**src/rtl/mem_pkg.sv**
```systemverilog
// Shared encodings for the MEM-stage data-memory access unit.
// Size and state codes are fixed so the EX/MEM buffer and debug views agree on them.
package mem_pkg;

  localparam logic [1:0] SIZE_BYTE = 2'b00;
  localparam logic [1:0] SIZE_HALF = 2'b01;
  localparam logic [1:0] SIZE_WORD = 2'b10;

  localparam int CNT_W = 8;

  typedef enum logic [1:0] {
    ST_IDLE   = 2'd0,
    ST_ACCESS = 2'd1,
    ST_DONE   = 2'd2
  } state_t;

  // Both 2'b10 and 2'b11 are treated as word accesses.
  function automatic logic is_word(input logic [1:0] size);
    return size[1];
  endfunction

endpackage

```
**src/rtl/mem_lane_align.sv**
```systemverilog
// Byte-lane steering for the data-memory bus: store replication and enables,
// load extraction and extension, and misalignment detection. Purely combinational.
module mem_lane_align
  import mem_pkg::*;
(
  input  logic [1:0]  i_st_lane,
  input  logic [1:0]  i_st_size,
  input  logic [31:0] i_st_data,
  output logic [31:0] o_wdata,
  output logic [3:0]  o_be,
  output logic        o_misalign,
  input  logic [1:0]  i_ld_lane,
  input  logic [1:0]  i_ld_size,
  input  logic        i_ld_signed,
  input  logic [31:0] i_rdata,
  output logic [31:0] o_ld_data
);

  logic [7:0]  w_byte;
  logic [15:0] w_half;

  always_comb begin
    o_wdata    = i_st_data;
    o_be       = 4'b1111;
    o_misalign = 1'b0;
    if (is_word(i_st_size)) begin
      o_misalign = (i_st_lane != 2'b00);
    end else if (i_st_size == SIZE_HALF) begin
      o_wdata    = {2{i_st_data[15:0]}};
      o_be       = i_st_lane[1] ? 4'b1100 : 4'b0011;
      o_misalign = i_st_lane[0];
    end else begin
      o_wdata    = {4{i_st_data[7:0]}};
      o_be       = 4'b0001 << i_st_lane;
    end
  end

  always_comb begin
    w_byte = 8'h00;
    case (i_ld_lane)
      2'd0:    w_byte = i_rdata[7:0];
      2'd1:    w_byte = i_rdata[15:8];
      2'd2:    w_byte = i_rdata[23:16];
      default: w_byte = i_rdata[31:24];
    endcase
    w_half = i_ld_lane[1] ? i_rdata[31:16] : i_rdata[15:0];
  end

  always_comb begin
    o_ld_data = i_rdata;
    if (i_ld_size == SIZE_HALF) begin
      o_ld_data = {{16{i_ld_signed & w_half[15]}}, w_half};
    end else if (i_ld_size == SIZE_BYTE) begin
      o_ld_data = {{24{i_ld_signed & w_byte[7]}}, w_byte};
    end
  end

endmodule

```
**src/rtl/mem_access_unit.sv**
```systemverilog
// MEM-stage data-memory access unit: issues one req/ack bus transaction per load/store,
// holds the pipeline while it is in flight and aborts it after TIMEOUT cycles without ack.
module mem_access_unit
  import mem_pkg::*;
#(
  parameter int TIMEOUT = 16
) (
  input  logic        Clk,
  input  logic        Reset,
  input  logic [31:0] ALUResult,
  input  logic [31:0] WriteData,
  input  logic        MemRead,
  input  logic        MemWrite,
  input  logic [1:0]  MemSize,
  input  logic        MemSigned,
  input  logic [31:0] bus_rdata,
  input  logic        bus_ack,
  output logic        bus_req,
  output logic        bus_we,
  output logic [31:0] bus_addr,
  output logic [31:0] bus_wdata,
  output logic [3:0]  bus_be,
  output logic [31:0] DataMemOut,
  output logic        MemStall,
  output logic        AlignErr,
  output logic        BusErr
);

  localparam logic [CNT_W-1:0] LP_TC = CNT_W'(TIMEOUT - 1);

  state_t            r_state;
  logic [CNT_W-1:0]  r_cnt;
  logic              r_bus_req;
  logic              r_bus_we;
  logic [31:0]       r_bus_addr;
  logic [31:0]       r_bus_wdata;
  logic [3:0]        r_bus_be;
  logic [31:0]       r_dout;
  logic              r_bus_err;
  logic              r_is_load;
  logic [1:0]        r_ld_lane;
  logic [1:0]        r_ld_size;
  logic              r_ld_signed;

  logic              w_access;
  logic              w_misalign;
  logic [31:0]       w_wdata;
  logic [3:0]        w_be;
  logic [31:0]       w_ld_data;

  assign w_access = MemRead | MemWrite;

  // Load extraction uses the lane/size captured at issue, not the live EX/MEM fields.
  mem_lane_align u_align (
    .i_st_lane   (ALUResult[1:0]),
    .i_st_size   (MemSize),
    .i_st_data   (WriteData),
    .o_wdata     (w_wdata),
    .o_be        (w_be),
    .o_misalign  (w_misalign),
    .i_ld_lane   (r_ld_lane),
    .i_ld_size   (r_ld_size),
    .i_ld_signed (r_ld_signed),
    .i_rdata     (bus_rdata),
    .o_ld_data   (w_ld_data)
  );

  always_ff @(posedge Clk or posedge Reset) begin
    if (Reset) begin
      r_state     <= ST_IDLE;
      r_cnt       <= '0;
      r_bus_req   <= 1'b0;
      r_bus_we    <= 1'b0;
      r_bus_addr  <= '0;
      r_bus_wdata <= '0;
      r_bus_be    <= '0;
      r_dout      <= '0;
      r_bus_err   <= 1'b0;
      r_is_load   <= 1'b0;
      r_ld_lane   <= '0;
      r_ld_size   <= '0;
      r_ld_signed <= 1'b0;
    end else begin
      case (r_state)
        ST_IDLE: begin
          if (w_access) begin
            if (w_misalign) begin
              r_dout <= '0;
            end else begin
              r_bus_req   <= 1'b1;
              r_bus_we    <= MemWrite & ~MemRead;
              r_bus_addr  <= {ALUResult[31:2], 2'b00};
              r_bus_wdata <= w_wdata;
              r_bus_be    <= w_be;
              r_is_load   <= MemRead;
              r_ld_lane   <= ALUResult[1:0];
              r_ld_size   <= MemSize;
              r_ld_signed <= MemSigned;
              r_cnt       <= '0;
              r_state     <= ST_ACCESS;
            end
          end
        end
        ST_ACCESS: begin
          r_cnt <= r_cnt + 1'b1;
          if (bus_ack) begin
            r_dout    <= r_is_load ? w_ld_data : 32'h0;
            r_bus_req <= 1'b0;
            r_bus_we  <= 1'b0;
            r_state   <= ST_DONE;
          end else if (r_cnt == LP_TC) begin
            r_dout    <= '0;
            r_bus_req <= 1'b0;
            r_bus_we  <= 1'b0;
            r_bus_err <= 1'b1;
            r_state   <= ST_DONE;
          end
        end
        ST_DONE: begin
          r_bus_err <= 1'b0;
          r_state   <= ST_IDLE;
        end
        default: r_state <= ST_IDLE;
      endcase
    end
  end

  // The hold drops with reset so a squashed access never stalls the pipeline.
  always_comb begin
    MemStall = 1'b0;
    AlignErr = 1'b0;
    case (r_state)
      ST_IDLE: begin
        MemStall = w_access & ~w_misalign;
        AlignErr = w_access & w_misalign;
      end
      ST_ACCESS: MemStall = 1'b1;
      default:   MemStall = 1'b0;
    endcase
    MemStall = MemStall & ~Reset;
  end

  assign bus_req    = r_bus_req;
  assign bus_we     = r_bus_we;
  assign bus_addr   = r_bus_addr;
  assign bus_wdata  = r_bus_wdata;
  assign bus_be     = r_bus_be;
  assign DataMemOut = r_dout;
  assign BusErr     = r_bus_err;

endmodule

```
**config.mk**
```make
export PLATFORM = ihp-sg13g2
export DESIGN_NAME = mem_access_unit
export DESIGN_NICKNAME = d
export VERILOG_FILES = /design/src/rtl/mem_pkg.sv /design/src/rtl/mem_lane_align.sv /design/src/rtl/mem_access_unit.sv
export SDC_FILE = /design/constraint.sdc
export NUM_CORES = 1
export LEC_CHECK = 0
export BUFFER_PORTS_ARGS = -buffer_cell sg13g2_buf_2
export CAP_MARGIN = 0
export CORE_MARGIN = 25
export CORE_UTILIZATION = 47
export CTS_CLUSTER_SIZE = 4
export DETAILED_ROUTE_END_ITERATION = 6
export PLACE_DENSITY = 0.78
export SLEW_MARGIN = 20
export SYNTH_ARGS = -nofsm -noshare
export SYNTH_HDL_FRONTEND = slang
export SYNTH_SLANG_ARGS = --single-unit
```
**constraint.sdc**
```tcl
create_clock -name Clk -period 2.3 [get_ports Clk]
set_clock_uncertainty 0.1 [all_clocks]
set_input_delay 0.23 -clock Clk [delete_from_list [all_inputs] [get_ports Clk]]
set_output_delay 0.23 -clock Clk [all_outputs]
set_load 0.05 [all_outputs]
```
**ihp-sg13g2_excerpts/config.mk**
```make
# Excerpt of ihp-sg13g2/config.mk
# The design's config.mk overrides what is set with ?=.
export DONT_USE_CELLS += \
sg13g2_lgcp_1 \
sg13g2_sighold \
sg13g2_slgcp_1 \
sg13g2_dfrbp_2
export IO_PLACER_V ?= Metal2
export IO_PLACER_H ?= Metal3
export CORE_MARGIN ?= 17.5
export PLACE_DENSITY ?= 0.65
export MIN_ROUTING_LAYER    ?= Metal2
export MAX_ROUTING_LAYER    ?= Metal5
```
**ihp-sg13g2_excerpts/tech.lef**
```lef
# Excerpt of ihp-sg13g2/lef/sg13g2_tech.lef
LAYER Metal1
  TYPE ROUTING ;
  DIRECTION HORIZONTAL ;
  PITCH 0.42 ;
  WIDTH 0.16 ;
END Metal1
LAYER Metal2
  TYPE ROUTING ;
  DIRECTION VERTICAL ;
  PITCH 0.48 ;
  WIDTH 0.20 ;
END Metal2
LAYER Metal3
  TYPE ROUTING ;
  DIRECTION HORIZONTAL ;
  PITCH 0.42 ;
  WIDTH 0.20 ;
END Metal3
LAYER Metal4
  TYPE ROUTING ;
  DIRECTION VERTICAL ;
  PITCH 0.48 ;
  WIDTH 0.20 ;
END Metal4
LAYER Metal5
  TYPE ROUTING ;
  DIRECTION HORIZONTAL ;
  PITCH 0.42 ;
  WIDTH 0.20 ;
END Metal5
# Excerpt of ihp-sg13g2/lef/sg13g2_stdcell.lef
SITE CoreSite
  CLASS CORE ;
  SIZE 0.48 BY 3.78 ;
END CoreSite
```
**ihp-sg13g2_excerpts/setRC.tcl**
```tcl
# Excerpt of ihp-sg13g2/setRC.tcl
# kohm/um and pF/um, for estimates until the routed wires are extracted.
set_layer_rc -layer Metal2 -resistance 2.53519E-03 -capacitance 1.69121E-04
set_layer_rc -layer Metal3 -resistance 1.54329E-03 -capacitance 1.82832E-04
set_layer_rc -layer Metal4 -resistance 6.31424E-04 -capacitance 1.66454E-04
set_layer_rc -layer Metal5 -resistance 6.84051E-04 -capacitance 8.57431E-05
set_wire_rc -signal -resistance 2.07259E-03 -capacitance 1.73072E-04
set_wire_rc -clock -resistance 2.48603E-03 -capacitance 1.44812E-04
```
**ihp-sg13g2_excerpts/cells.lib**
```liberty
/* An excerpt, not the whole library; the values are those that the flow read. Cells: for some kinds
   of gate, the type with the most instances after synthesis of run 1. Some cells of the worst setup
   path after layout of run 1 are included. Some of that path's arcs have their delay table, with
   only the index points near the path's slews and loads. Where several tables fit an arc's edges,
   the slowest sets its delay; tables that set no delay on this path are left out. Other cells,
   attributes and tables are omitted. */
/* ihp-sg13g2/lib/sg13g2_stdcell_typ_1p20V_25C.lib */
library (sg13g2_stdcell_typ_1p20V_25C) {
  delay_model : table_lookup;
  capacitive_load_unit (1,pf);
  leakage_power_unit : "1pW";
  time_unit : "1ns";
  voltage_unit : "1V";
  input_threshold_pct_fall : 50;
  input_threshold_pct_rise : 50;
  nom_temperature : 25;
  nom_voltage : 1.2;
  output_threshold_pct_fall : 50;
  output_threshold_pct_rise : 50;
  slew_lower_threshold_pct_fall : 20;
  slew_lower_threshold_pct_rise : 20;
  slew_upper_threshold_pct_fall : 80;
  slew_upper_threshold_pct_rise : 80;
  operating_conditions (sg13g2_stdcell_typ_1p20V_25C) {
    process : 1;
    temperature : 25;
    voltage : 1.2;
  }
  lu_table_template (TIMING_DELAY_7x7ds1) {
    variable_1 : input_net_transition;
    variable_2 : total_output_net_capacitance;
  }
  cell (sg13g2_a21o_1) {
    area : 12.7008;
    pin (X) {
      direction : "output";
      function : "((A1*A2)+B1)";
      timing () {
        related_pin : "A2";
        timing_sense : positive_unate;
        timing_type : combinational;
        when : "!B1";
        cell_rise (TIMING_DELAY_7x7ds1) {
          index_1 ("0.0966, 0.174");
          index_2 ("0.0234, 0.039, 0.0648, 0.108");
          values ( \
            "0.188922, 0.232824, 0.304773, 0.424575", \
            "0.214277, 0.258252, 0.330322, 0.450171" \
          );
        }
      }
    }
    pin (A1) {
      direction : "input";
      capacitance : 0.00271758;
    }
    pin (A2) {
      direction : "input";
      capacitance : 0.00280734;
    }
    pin (B1) {
      direction : "input";
      capacitance : 0.00263163;
    }
  }
  cell (sg13g2_a21oi_1) {
    area : 9.072;
    cell_leakage_power : 114.477;
    pin (Y) {
      direction : "output";
      function : "!((A1*A2)+B1)";
    }
    pin (A1) {
      direction : "input";
      capacitance : 0.00301392;
    }
    pin (A2) {
      direction : "input";
      capacitance : 0.00304949;
    }
    pin (B1) {
      direction : "input";
      capacitance : 0.00287829;
    }
  }
  cell (sg13g2_buf_2) {
    area : 9.072;
    pin (X) {
      direction : "output";
      function : "A";
      timing () {
        related_pin : "A";
        timing_sense : positive_unate;
        timing_type : combinational;
        cell_rise (TIMING_DELAY_7x7ds1) {
          index_1 ("0.0186, 0.0966, 0.174");
          index_2 ("0.001, 0.0468, 0.078, 0.1296");
          values ( \
            "0.0560683, 0.126202, 0.169967, 0.241918", \
            "0.0935084, 0.164723, 0.20844, 0.280341", \
            "0.117733, 0.190429, 0.234213, 0.306203" \
          );
        }
        cell_fall (TIMING_DELAY_7x7ds1) {
          index_1 ("0.0186, 0.0966");
          index_2 ("0.001, 0.0468");
          values ( \
            "0.0610477, 0.122568", \
            "0.0973287, 0.160149" \
          );
        }
      }
    }
    pin (A) {
      direction : "input";
      capacitance : 0.00261926;
    }
  }
  cell (sg13g2_dfrbpq_1) {
    area : 48.9888;
    cell_leakage_power : 510.516;
    pin (Q) {
      direction : "output";
      function : "IQ";
    }
    pin (CLK) {
      direction : "input";
      capacitance : 0.00276968;
    }
    pin (D) {
      direction : "input";
      capacitance : 0.00141962;
    }
    pin (RESET_B) {
      direction : "input";
      capacitance : 0.00508666;
    }
    ff (IQ,IQN) {
      clear : "RESET_B'";
      clocked_on : "CLK";
      next_state : "D";
    }
  }
  cell (sg13g2_dlygate4sd3_1) {
    area : 16.3296;
    pin (X) {
      direction : "output";
      function : "A";
      timing () {
        related_pin : "A";
        timing_sense : positive_unate;
        timing_type : combinational;
        cell_fall (TIMING_DELAY_7x7ds1) {
          index_1 ("0.0186, 0.0966");
          index_2 ("0.001, 0.0234, 0.039");
          values ( \
            "0.35893, 0.437052, 0.476526", \
            "0.402075, 0.480173, 0.51913" \
          );
        }
      }
    }
    pin (A) {
      direction : "input";
      capacitance : 0.00150175;
    }
  }
  cell (sg13g2_nand2_1) {
    area : 7.2576;
    cell_leakage_power : 81.2456;
    pin (Y) {
      direction : "output";
      function : "!(A*B)";
    }
    pin (A) {
      direction : "input";
      capacitance : 0.00288593;
    }
    pin (B) {
      direction : "input";
      capacitance : 0.00297812;
    }
  }
  cell (sg13g2_nand2_2) {
    area : 10.8864;
    pin (Y) {
      direction : "output";
      function : "!(A*B)";
      timing () {
        related_pin : "A";
        timing_sense : negative_unate;
        timing_type : combinational;
        cell_fall (TIMING_DELAY_7x7ds1) {
          index_1 ("0.0966, 0.174, 0.3294, 0.6408");
          index_2 ("0.001, 0.0468");
          values ( \
            "0.0486642, 0.169885", \
            "0.0604594, 0.205843", \
            "0.0763355, 0.262417", \
            "0.099341, 0.346731" \
          );
        }
      }
    }
    pin (A) {
      direction : "input";
      capacitance : 0.00559162;
    }
    pin (B) {
      direction : "input";
      capacitance : 0.00571313;
    }
  }
  cell (sg13g2_nor2_1) {
    area : 7.2576;
    pin (Y) {
      direction : "output";
      function : "!(A+B)";
      timing () {
        related_pin : "B";
        timing_sense : negative_unate;
        timing_type : combinational;
        cell_rise (TIMING_DELAY_7x7ds1) {
          index_1 ("0.0186, 0.0966, 0.174");
          index_2 ("0.001, 0.0234");
          values ( \
            "0.0354437, 0.167884", \
            "0.0583183, 0.203188", \
            "0.0706742, 0.236449" \
          );
        }
      }
    }
    pin (A) {
      direction : "input";
      capacitance : 0.00304068;
    }
    pin (B) {
      direction : "input";
      capacitance : 0.00291906;
    }
  }
  cell (sg13g2_o21ai_1) {
    area : 9.072;
    cell_leakage_power : 126.64;
    pin (Y) {
      direction : "output";
      function : "!((A1+A2)*B1)";
      timing () {
        related_pin : "A1";
        timing_sense : negative_unate;
        timing_type : combinational;
        cell_rise (TIMING_DELAY_7x7ds1) {
          index_1 ("0.0186, 0.0966");
          index_2 ("0.001, 0.0234");
          values ( \
            "0.0668415, 0.223627", \
            "0.0953483, 0.256032" \
          );
        }
      }
    }
    pin (A1) {
      direction : "input";
      capacitance : 0.00337155;
    }
    pin (A2) {
      direction : "input";
      capacitance : 0.0033406;
    }
    pin (B1) {
      direction : "input";
      capacitance : 0.00320963;
    }
  }
}
```
Cells and area after synthesis of run 1, for the excerpt's cell types
Instances and area
  dfrbpq_1: number 117, area of all instances 5731.7 um^2
  nand2_1: number 55, area of all instances 399.2 um^2
  o21ai_1: number 53, area of all instances 480.8 um^2
  a21oi_1: number 48, area of all instances 435.5 um^2
  nor2_1: number 23, area of all instances 166.9 um^2
  a21o_1: number 21, area of all instances 266.7 um^2
  buf_2: number 10, area of all instances 90.7 um^2
  nand2_2: number 2, area of all instances 21.8 um^2
  types not in the excerpt (28): number 243, area of all instances 3069.6 um^2
  total: number 572, area of all instances 10662.9 um^2

Worst setup path after layout of run 1, arc by arc
Loads are pin plus wire capacitance. Wire resistance can move a delay away from a plain table lookup.
Launch
  path kind: input to output
  input arrival: 0.2300 ns
Arc by arc
  dlygate4sd3_1: timing arc A->X, edges fall->fall, input wire delay 0.0000 ns, input transition 0.0001 ns, fanout 1, load 0.0077 pF, cell delay 0.3720 ns
  buf_2: timing arc A->X, edges fall->fall, input wire delay 0.0001 ns, input transition 0.0500 ns, fanout 5, load 0.0198 pF, cell delay 0.1009 ns
  o21ai_1: timing arc A1->Y, edges fall->rise, input wire delay 0.0004 ns, input transition 0.0427 ns, fanout 3, load 0.0110 pF, cell delay 0.1464 ns
  a21o_1: timing arc A2->X, edges rise->rise, input wire delay 0.0001 ns, input transition 0.1402 ns, fanout 8, load 0.0429 pF, cell delay 0.2571 ns
  nand2_2: timing arc A->Y, edges rise->fall, input wire delay 0.0013 ns, input transition 0.1813 ns, fanout 6, load 0.0259 pF, cell delay 0.1412 ns
  nor2_1: timing arc B->Y, edges fall->rise, input wire delay 0.0003 ns, input transition 0.1136 ns, fanout 1, load 0.0040 pF, cell delay 0.0812 ns
  buf_2: timing arc A->X, edges rise->rise, input wire delay 0.0000 ns, input transition 0.0674 ns, fanout 1, load 0.0551 pF, cell delay 0.1611 ns
End of the path
  data arrival time: 1.4933 ns
  required time: 1.9700 ns
  setup slack: 0.4767 ns

==> results of run 1 <==
per-layer routing:
layer   global-route usage  vias up
Metal5                   0        -
Metal4             0.00447        5
Metal3               0.154      216
Metal2               0.260     2672
Metal1                   -     2773
worst min-delay path, cell delays in order:
cell and delay [ns]:
buf_2 0.06, a21oi_1 0.09, o21ai_1 0.06
cells in the final DEF (no fill, tap or decap), drive strengths merged, types with 11 or more instances in the layout:
cell and n:
a21o 21, a21oi 58, buf 320, dfrbpq 117, dlygate4sd3 70, inv 19
mux2 48, nand2 57, nand2b 38, nand3 13, nor2 28, nor2b 26
o21ai 53, or2 11
cells in the mapped netlist (all sizes together):
| master | instances |
|---|---|
| a21o | 21 |
| tielo | 1 |
| mux2 | 48 |
| and4 | 1 |
| nand2 | 57 |
| and3 | 1 |
| and2 | 8 |
| dfrbpq | 117 |
| buf | 44 |
| inv | 8 |
| nand3 | 13 |
| nor4 | 10 |
| nand2b | 38 |
| o21ai | 53 |
| nor2b | 26 |
| nor2 | 28 |
| nand4 | 3 |
| xor2 | 6 |
| a21oi | 58 |
| a22oi | 9 |
| a221oi | 4 |
| or3 | 1 |
| or2 | 11 |
| nor3 | 6 |
metrics by stage:
step / util / total power (W) / instance area [sq um] / instances / hold WS, ns
floorplan: - / 0.00673 / 10700 / 573 / 0.178
global placement: 0.560 / 0.00753 / 12400 / 800 / 0.171
detailed placement: 0.560 / 0.00763 / 12400 / 800 / 0.177
CTS: 0.683 / 0.0106 / 15100 / 930 / 0.000938
global route: 0.683 / 0.0111 / 15100 / 930 / 0.00882
finish: 0.683 / 0.0106 / 15100 / 930 / 0.0119
cell type report:
type	count	area, sq um	share of cell area
Inverter	8	45.4	0.00301
Tie cell	2	14.5	0.000963
Multi-Input combinational cell	402	4230	0.281
Sequential cell	117	5730	0.380
Clock buffer	49	1500	0.0998
Timing Repair Buffer	341	3490	0.232
Clock inverter	11	59.9	0.00397
kinds of logic (layout without fill, tap and decap cells):
kind of cell	Yosys count	in the layout	share of synthesized area
AND/OR/NAND/NOR	203	203	0.168
AO/OA/AOI/OAI	145	145	0.139
flip-flops	117	117	0.538
buffers and inverters	52	409	0.0650
multiplexers	48	48	0.0818
XOR/XNOR	6	6	0.00817
other	1	2	0.000681
where the power goes:
group          internal (W)  switching (W)
sequential          0.00388       0.000353
combinational       0.00119        0.00233
clock               0.00207       0.000829
path summary, 6_finish.rpt:
kind,endpoint,startpoint,cells past startpoint,slack (ns)
min,bus_wdata[25]$_DFFE_PP0P_,WriteData[25],3,0.01
max in group asynchronous,bus_addr[3]$_DFFE_PP0P_,Reset,5,1.39
min in group asynchronous,bus_wdata[30]$_DFFE_PP0P_,Reset,2,0.04
max reg2reg,DataMemOut[8]$_DFFE_PP0P_,r_cnt[0]$_DFFE_PP0P_,6,0.61
max,MemStall,ALUResult[0],7,0.48
min reg2reg,bus_wdata[31]$_DFFE_PP0P_,bus_wdata[31]$_DFFE_PP0P_,2,0.18
registers in the layout (all words and copies together), names as in the netlist:
signal       count
r_ld_signed      1
DataMemOut      32
bus_wdata       32
bus_req          1
bus_be           4
r_state          2
r_cnt            8
bus_addr        30
r_ld_size        2
BusErr           1
r_is_load        1
bus_we           1
r_ld_lane        2
==> results.ini, run 1 <==
[power_and_ir_drop]
power_density_nw_per_um2=706
p_leak_nw=584
vdd_drop_max_v=0.0132

[setup_path]
crit_fanout=8
arrival_ns=1.49
crit_path_max_incr_delay_ns=0.37
cpLargestDelayFamily=buffers and inverters
crit_top_cell=buf_2
cpMaxStageDelayCell=dlygate4sd3_1
critPathCaptureType=output pin
path_buf_inv=3
crit_chain=dlygate4sd3_1 > buf_2 > o21ai_1 > a21o_1 > nand2_2 > nor2_1 > buf_2
criticalPathCategory=input pin to output pin
start_kind=input pin
crit_required_ns=1.97

[sta]
setup_viol=0
drv_fanout=1
hold_viol=0
finalSetupTns_ns=0
rsz0062_at_grt=false
layout_min_cycle_time_ns=1.82
relSlewSlack=0.803
fin_ws_ns=0.477
max_clock_freq_ghz=0.548
tightest_slew_ns=0.493
finalCritPeriodShare=0.793
slew_viol_final=0

[cts]
cts_setup_buffers=0
ctsHoldBuffers=70
cts_resized=0
cts_made_buffers=49
cts.sinks=117
root_buffer=buf_8
htreeDepth=5
clk_path_buf_depth=3
cts_tree=built
path_clk_slew_ns=0.02
clock_latency_ns=0.37

[grt]
grt_pass1_vias=5751
grt-ovfl-total=0
antenna_found_initial=0
grt_pass1_wl_microns=44800
track_usage=0.102
grt_max_degree=17

[routing]
drtAntennaViolNets=0
avgViaCountPerCell=6.09
wl_metal4_microns=1370
num_vias=5666
top_layer=Metal5
finalWirelength_microns=30700
drt_iter0_markers=444
routedWlPerCell_microns=33.0
drtPass1Iterations=4
drt-metal2-wl_microns=15900
drt_drc_violations_left=0
wl_metal3_microns=13400

[placed_design]
dp_hpwl_microns=22000
post-place-ws_ns=0.652
gp_congestion=0.629
io_buffer_count=206

[synth]
synth_top_area_share=0.538
syn_inst=572
synth.largest_area_cell=dfrbpq_1
syn_avg_cell_area_sq_um=18.6
ys_seq_elements=117
synth_warnings=1
syn-cell-area_sq_um=10700
ys_types=36
ys_seq_area_frac=0.538
synth_area_leaders=dfrbpq_1, mux2_1, o21ai_1

[outcome]
violations=max-fanout violations
status=complete, but fails checks

[floorplanning]
start_util=0.483
die-area_sq_um=40300
die_h_microns=201
die_w_microns=201
boundaryPins=209
rows=39
core_sq_um=22100
tapCellCount=0

[finish]
nNetsFinal=1025
diodes=0
layout-drive-gt1-share=0.310
syn_to_final_growth_pct=41.4
fill_cells=988

[hold_path]
min_path_type=input pin to flip-flop

[run]
cap_violations=0

Power figures use the tool's default switching activity.
==> run 2: changes to the inputs <==
- CORE_UTILIZATION: 47 -> 50
- PLACE_DENSITY: 0.78 -> 0.79
- clock period: 2.3 -> 1.77 ns (I/O delays scaled with it)
==> run 2 against run 1 <==
Against the previous run: the flow still finishes with violations (max-fanout violations); clock-buffer cell count unchanged; power rose by 29%; flip-flop and latch count unchanged; worst hold slack improved by 0.0064 ns; die area is 4.5% lower; routed wire length down 1.3%; register-to-register slack worse by 0.34 ns; critical path depth stayed put; final area increased by 1.9%.
==> results.ini, run 2 (synthesis gave the netlist of run 1 again) <==
[outcome]
status=complete, but fails checks
violations=max-fanout violations

[floorplanning]
core_sq_um=20900  ; -5.4%
die_h_microns=196  ; -2.3%
start_util=0.510  ; +0.0274
rows=38  ; -2.6%
die-area_sq_um=38400  ; -4.5%
die_w_microns=196  ; -2.3%
tapCellCount=0  ; unchanged
boundaryPins=209  ; unchanged

[routing]
drtPass1Iterations=4  ; unchanged
drt-metal2-wl_microns=16100  ; +1.0%
finalWirelength_microns=30300  ; -1.3%
wl_metal3_microns=13000  ; -2.8%
drt_drc_violations_left=0  ; unchanged
routedWlPerCell_microns=31.9  ; -3.3%
wl_metal4_microns=1190  ; -13%
drtAntennaViolNets=0  ; unchanged
drt_iter0_markers=382  ; -14%
avgViaCountPerCell=5.99  ; -1.6%
num_vias=5688  ; +0.39%

[cts]
htreeDepth=5  ; unchanged
root_buffer=buf_8
clk_path_buf_depth=3  ; unchanged
cts_made_buffers=49  ; unchanged
cts_tree=built
path_clk_slew_ns=0.02  ; about the same
clock_latency_ns=0.36  ; about the same
cts.sinks=117  ; unchanged

[sta]
drv_fanout=1  ; unchanged
relSlewSlack=0.824  ; +0.0210
finalSetupTns_ns=0  ; unchanged
whs_ns=0.0183  ; +0.00638 ns
setup_viol=0  ; unchanged
rsz0062_at_grt=false
slew_viol_final=0  ; unchanged
max_clock_freq_ghz=0.593
layout_min_cycle_time_ns=1.69
finalCritPeriodShare=0.953
tightest_slew_ns=0.441  ; -0.0527 ns
hold_viol=0  ; unchanged
fin_ws_ns=0.0830  ; -0.394 ns

[power_and_ir_drop]
vdd_drop_max_v=0.0145  ; +9.5%
power_w=0.0138  ; +29%
sw_frac_of_total=0.325  ; -0.00413
pwr-share-seq=0.398  ; about the same
p_leak_nw=506  ; -13%
power.internal_w=0.00930  ; +30%
power_density_nw_per_um2=897  ; +27%
p_clk_frac=0.271  ; about the same
pwr-share-comb=0.331  ; about the same
p_switching_w=0.00448  ; +28%

[grt]
grt_pass1_vias=5867  ; +2.0%
antenna_found_initial=0  ; unchanged
grt_max_degree=17  ; unchanged
grt_pass1_wl_microns=45000  ; +0.43%
grt-ovfl-total=0  ; unchanged
track_usage=0.103  ; +0.00188

[finish]
layout-drive-gt1-share=0.306  ; -0.00409
post-route-util=0.735  ; +0.0525
final_common_cell=buf_2
syn_to_final_growth_pct=44.1
fill_cells=843  ; -15%
diodes=0  ; unchanged
nNetsFinal=1044  ; +1.9%
final_cell_mix=buf_2, dfrbpq_1, dlygate4sd3_1
multi_input_comb_area_sq_um=4230  ; about the same
register_area_sq_um=5730  ; unchanged

[setup_path]
crit_required_ns=1.49  ; -0.48 ns
reg2reg_depth=6  ; unchanged
start_kind=input pin
crit_fanout=8  ; unchanged
path_buf_inv=3  ; unchanged
cpLargestDelayFamily=buffers and inverters
cpMaxStageDelayCell=dlygate4sd3_1
arrival_ns=1.41  ; -0.08 ns
crit_top_cell=buf_2
crit_path_max_incr_delay_ns=0.38  ; about the same
critPathCaptureType=output pin
criticalPathCategory=input pin to output pin
rr_endpoint=DataMemOut[8]$_DFFE_PP0P_
r2r_start=r_cnt[0]$_DFFE_PP0P_
r2r_slack_ns=0.27  ; -0.34 ns
crit_chain=dlygate4sd3_1 > buf_2 > o21ai_1 > a21o_2 > nand2_2 > nor2_1 > buf_2

[placed_design]
gp_congestion=0.624  ; -0.91%
dp_hpwl_microns=21900  ; -0.81%
post-place-ws_ns=0.253  ; -0.399 ns
io_buffer_count=206  ; unchanged

[hold_path]
holdPathEnd=bus_we$_DFFE_PP0P_
min_path_type=input pin to flip-flop
worstHoldStart=MemWrite
hold_depth=4  ; +1

[run]
cap_violations=0  ; unchanged

==> run 2: changes by cell type in the layout (fill, tap and decap cells not counted) <==
cell,delta
a21o_1,-1
a21o_2,+1
buf_1,+2
buf_2,+1
dlygate4sd3_1,+16
==> run 2: metal layers <==
layer | track usage | share of wire | vias up
Metal5 | 0 | 0 | -
Metal4 | 0.00137 | 0.039 | 0
Metal3 | 0.158 | 0.43 | 211
Metal2 | 0.266 | 0.53 | 2670
Metal1 | - | - | 2807
==> run 2: metrics by stage <==
| stage | instance area [sq um] | instances |
|---|---|---|
| after floorplan | 10700 | 573 |
| after global placement | 12400 | 803 |
| after detailed placement | 12400 | 803 |
| after CTS | 15400 | 949 |
| after global routing | 15400 | 949 |
| final | 15400 | 949 |
==> run 2: how the worst max path moves through the flow <==
stage,start,end,slack (ns),cells after the start
floorplan,Reset,BusErr$_DFFE_PP0P_,0.26,1
global placement,MemSize[0],DataMemOut[9]$_DFFE_PP0P_,0.31,7
detailed placement,ALUResult[0],bus_wdata[21]$_DFFE_PP0P_,0.25,8
CTS,ALUResult[0],MemStall,0.03,7
global route,ALUResult[0],MemStall,0.03,7
finish,ALUResult[0],MemStall,0.08,7
==> run 2: worst reg2reg max path, stage delays in order (launching register included) <==
cell and delay (ns):
dfrbpq_1 0.21, and4_2 0.21, nand2_2 0.07, a221oi_1 0.38
buf_1 0.21, nand2b_1 0.09, nand3_1 0.08
==> run 2: power groups by stage <==
stage	sequential, W	combinational (W)	clock, W
2_1_floorplan	0.00688	0.00187	0
3_3_place_gp	0.00545	0.00431	0
3_5_place_dp	0.00549	0.00441	0
4_1_cts	0.00548	0.00454	0.00375
5_1_grt	0.00557	0.00483	0.00390
6_report	0.00548	0.00456	0.00374
==> run 2: area by class of cell <==
| type | instances | area share |
|---|---|---|
| tie cells | 2 | 0.000945 |
| flip-flops and latches | 117 | 0.373 |
| multi-input cells | 402 | 0.276 |
| clock buffers | 49 | 0.0979 |
| inverters | 8 | 0.00295 |
| repair buffers | 360 | 0.246 |
| clock inverters | 11 | 0.00390 |
==> run 2: timing repair <==
action | in CTS | in global routing
endpoints found under the setup margin | 0 | 1
resized for setup | 0 | 1
hold buffers | 86 | 0
setup buffers | 0 | 0
hold endpoints to repair | 89 | 0
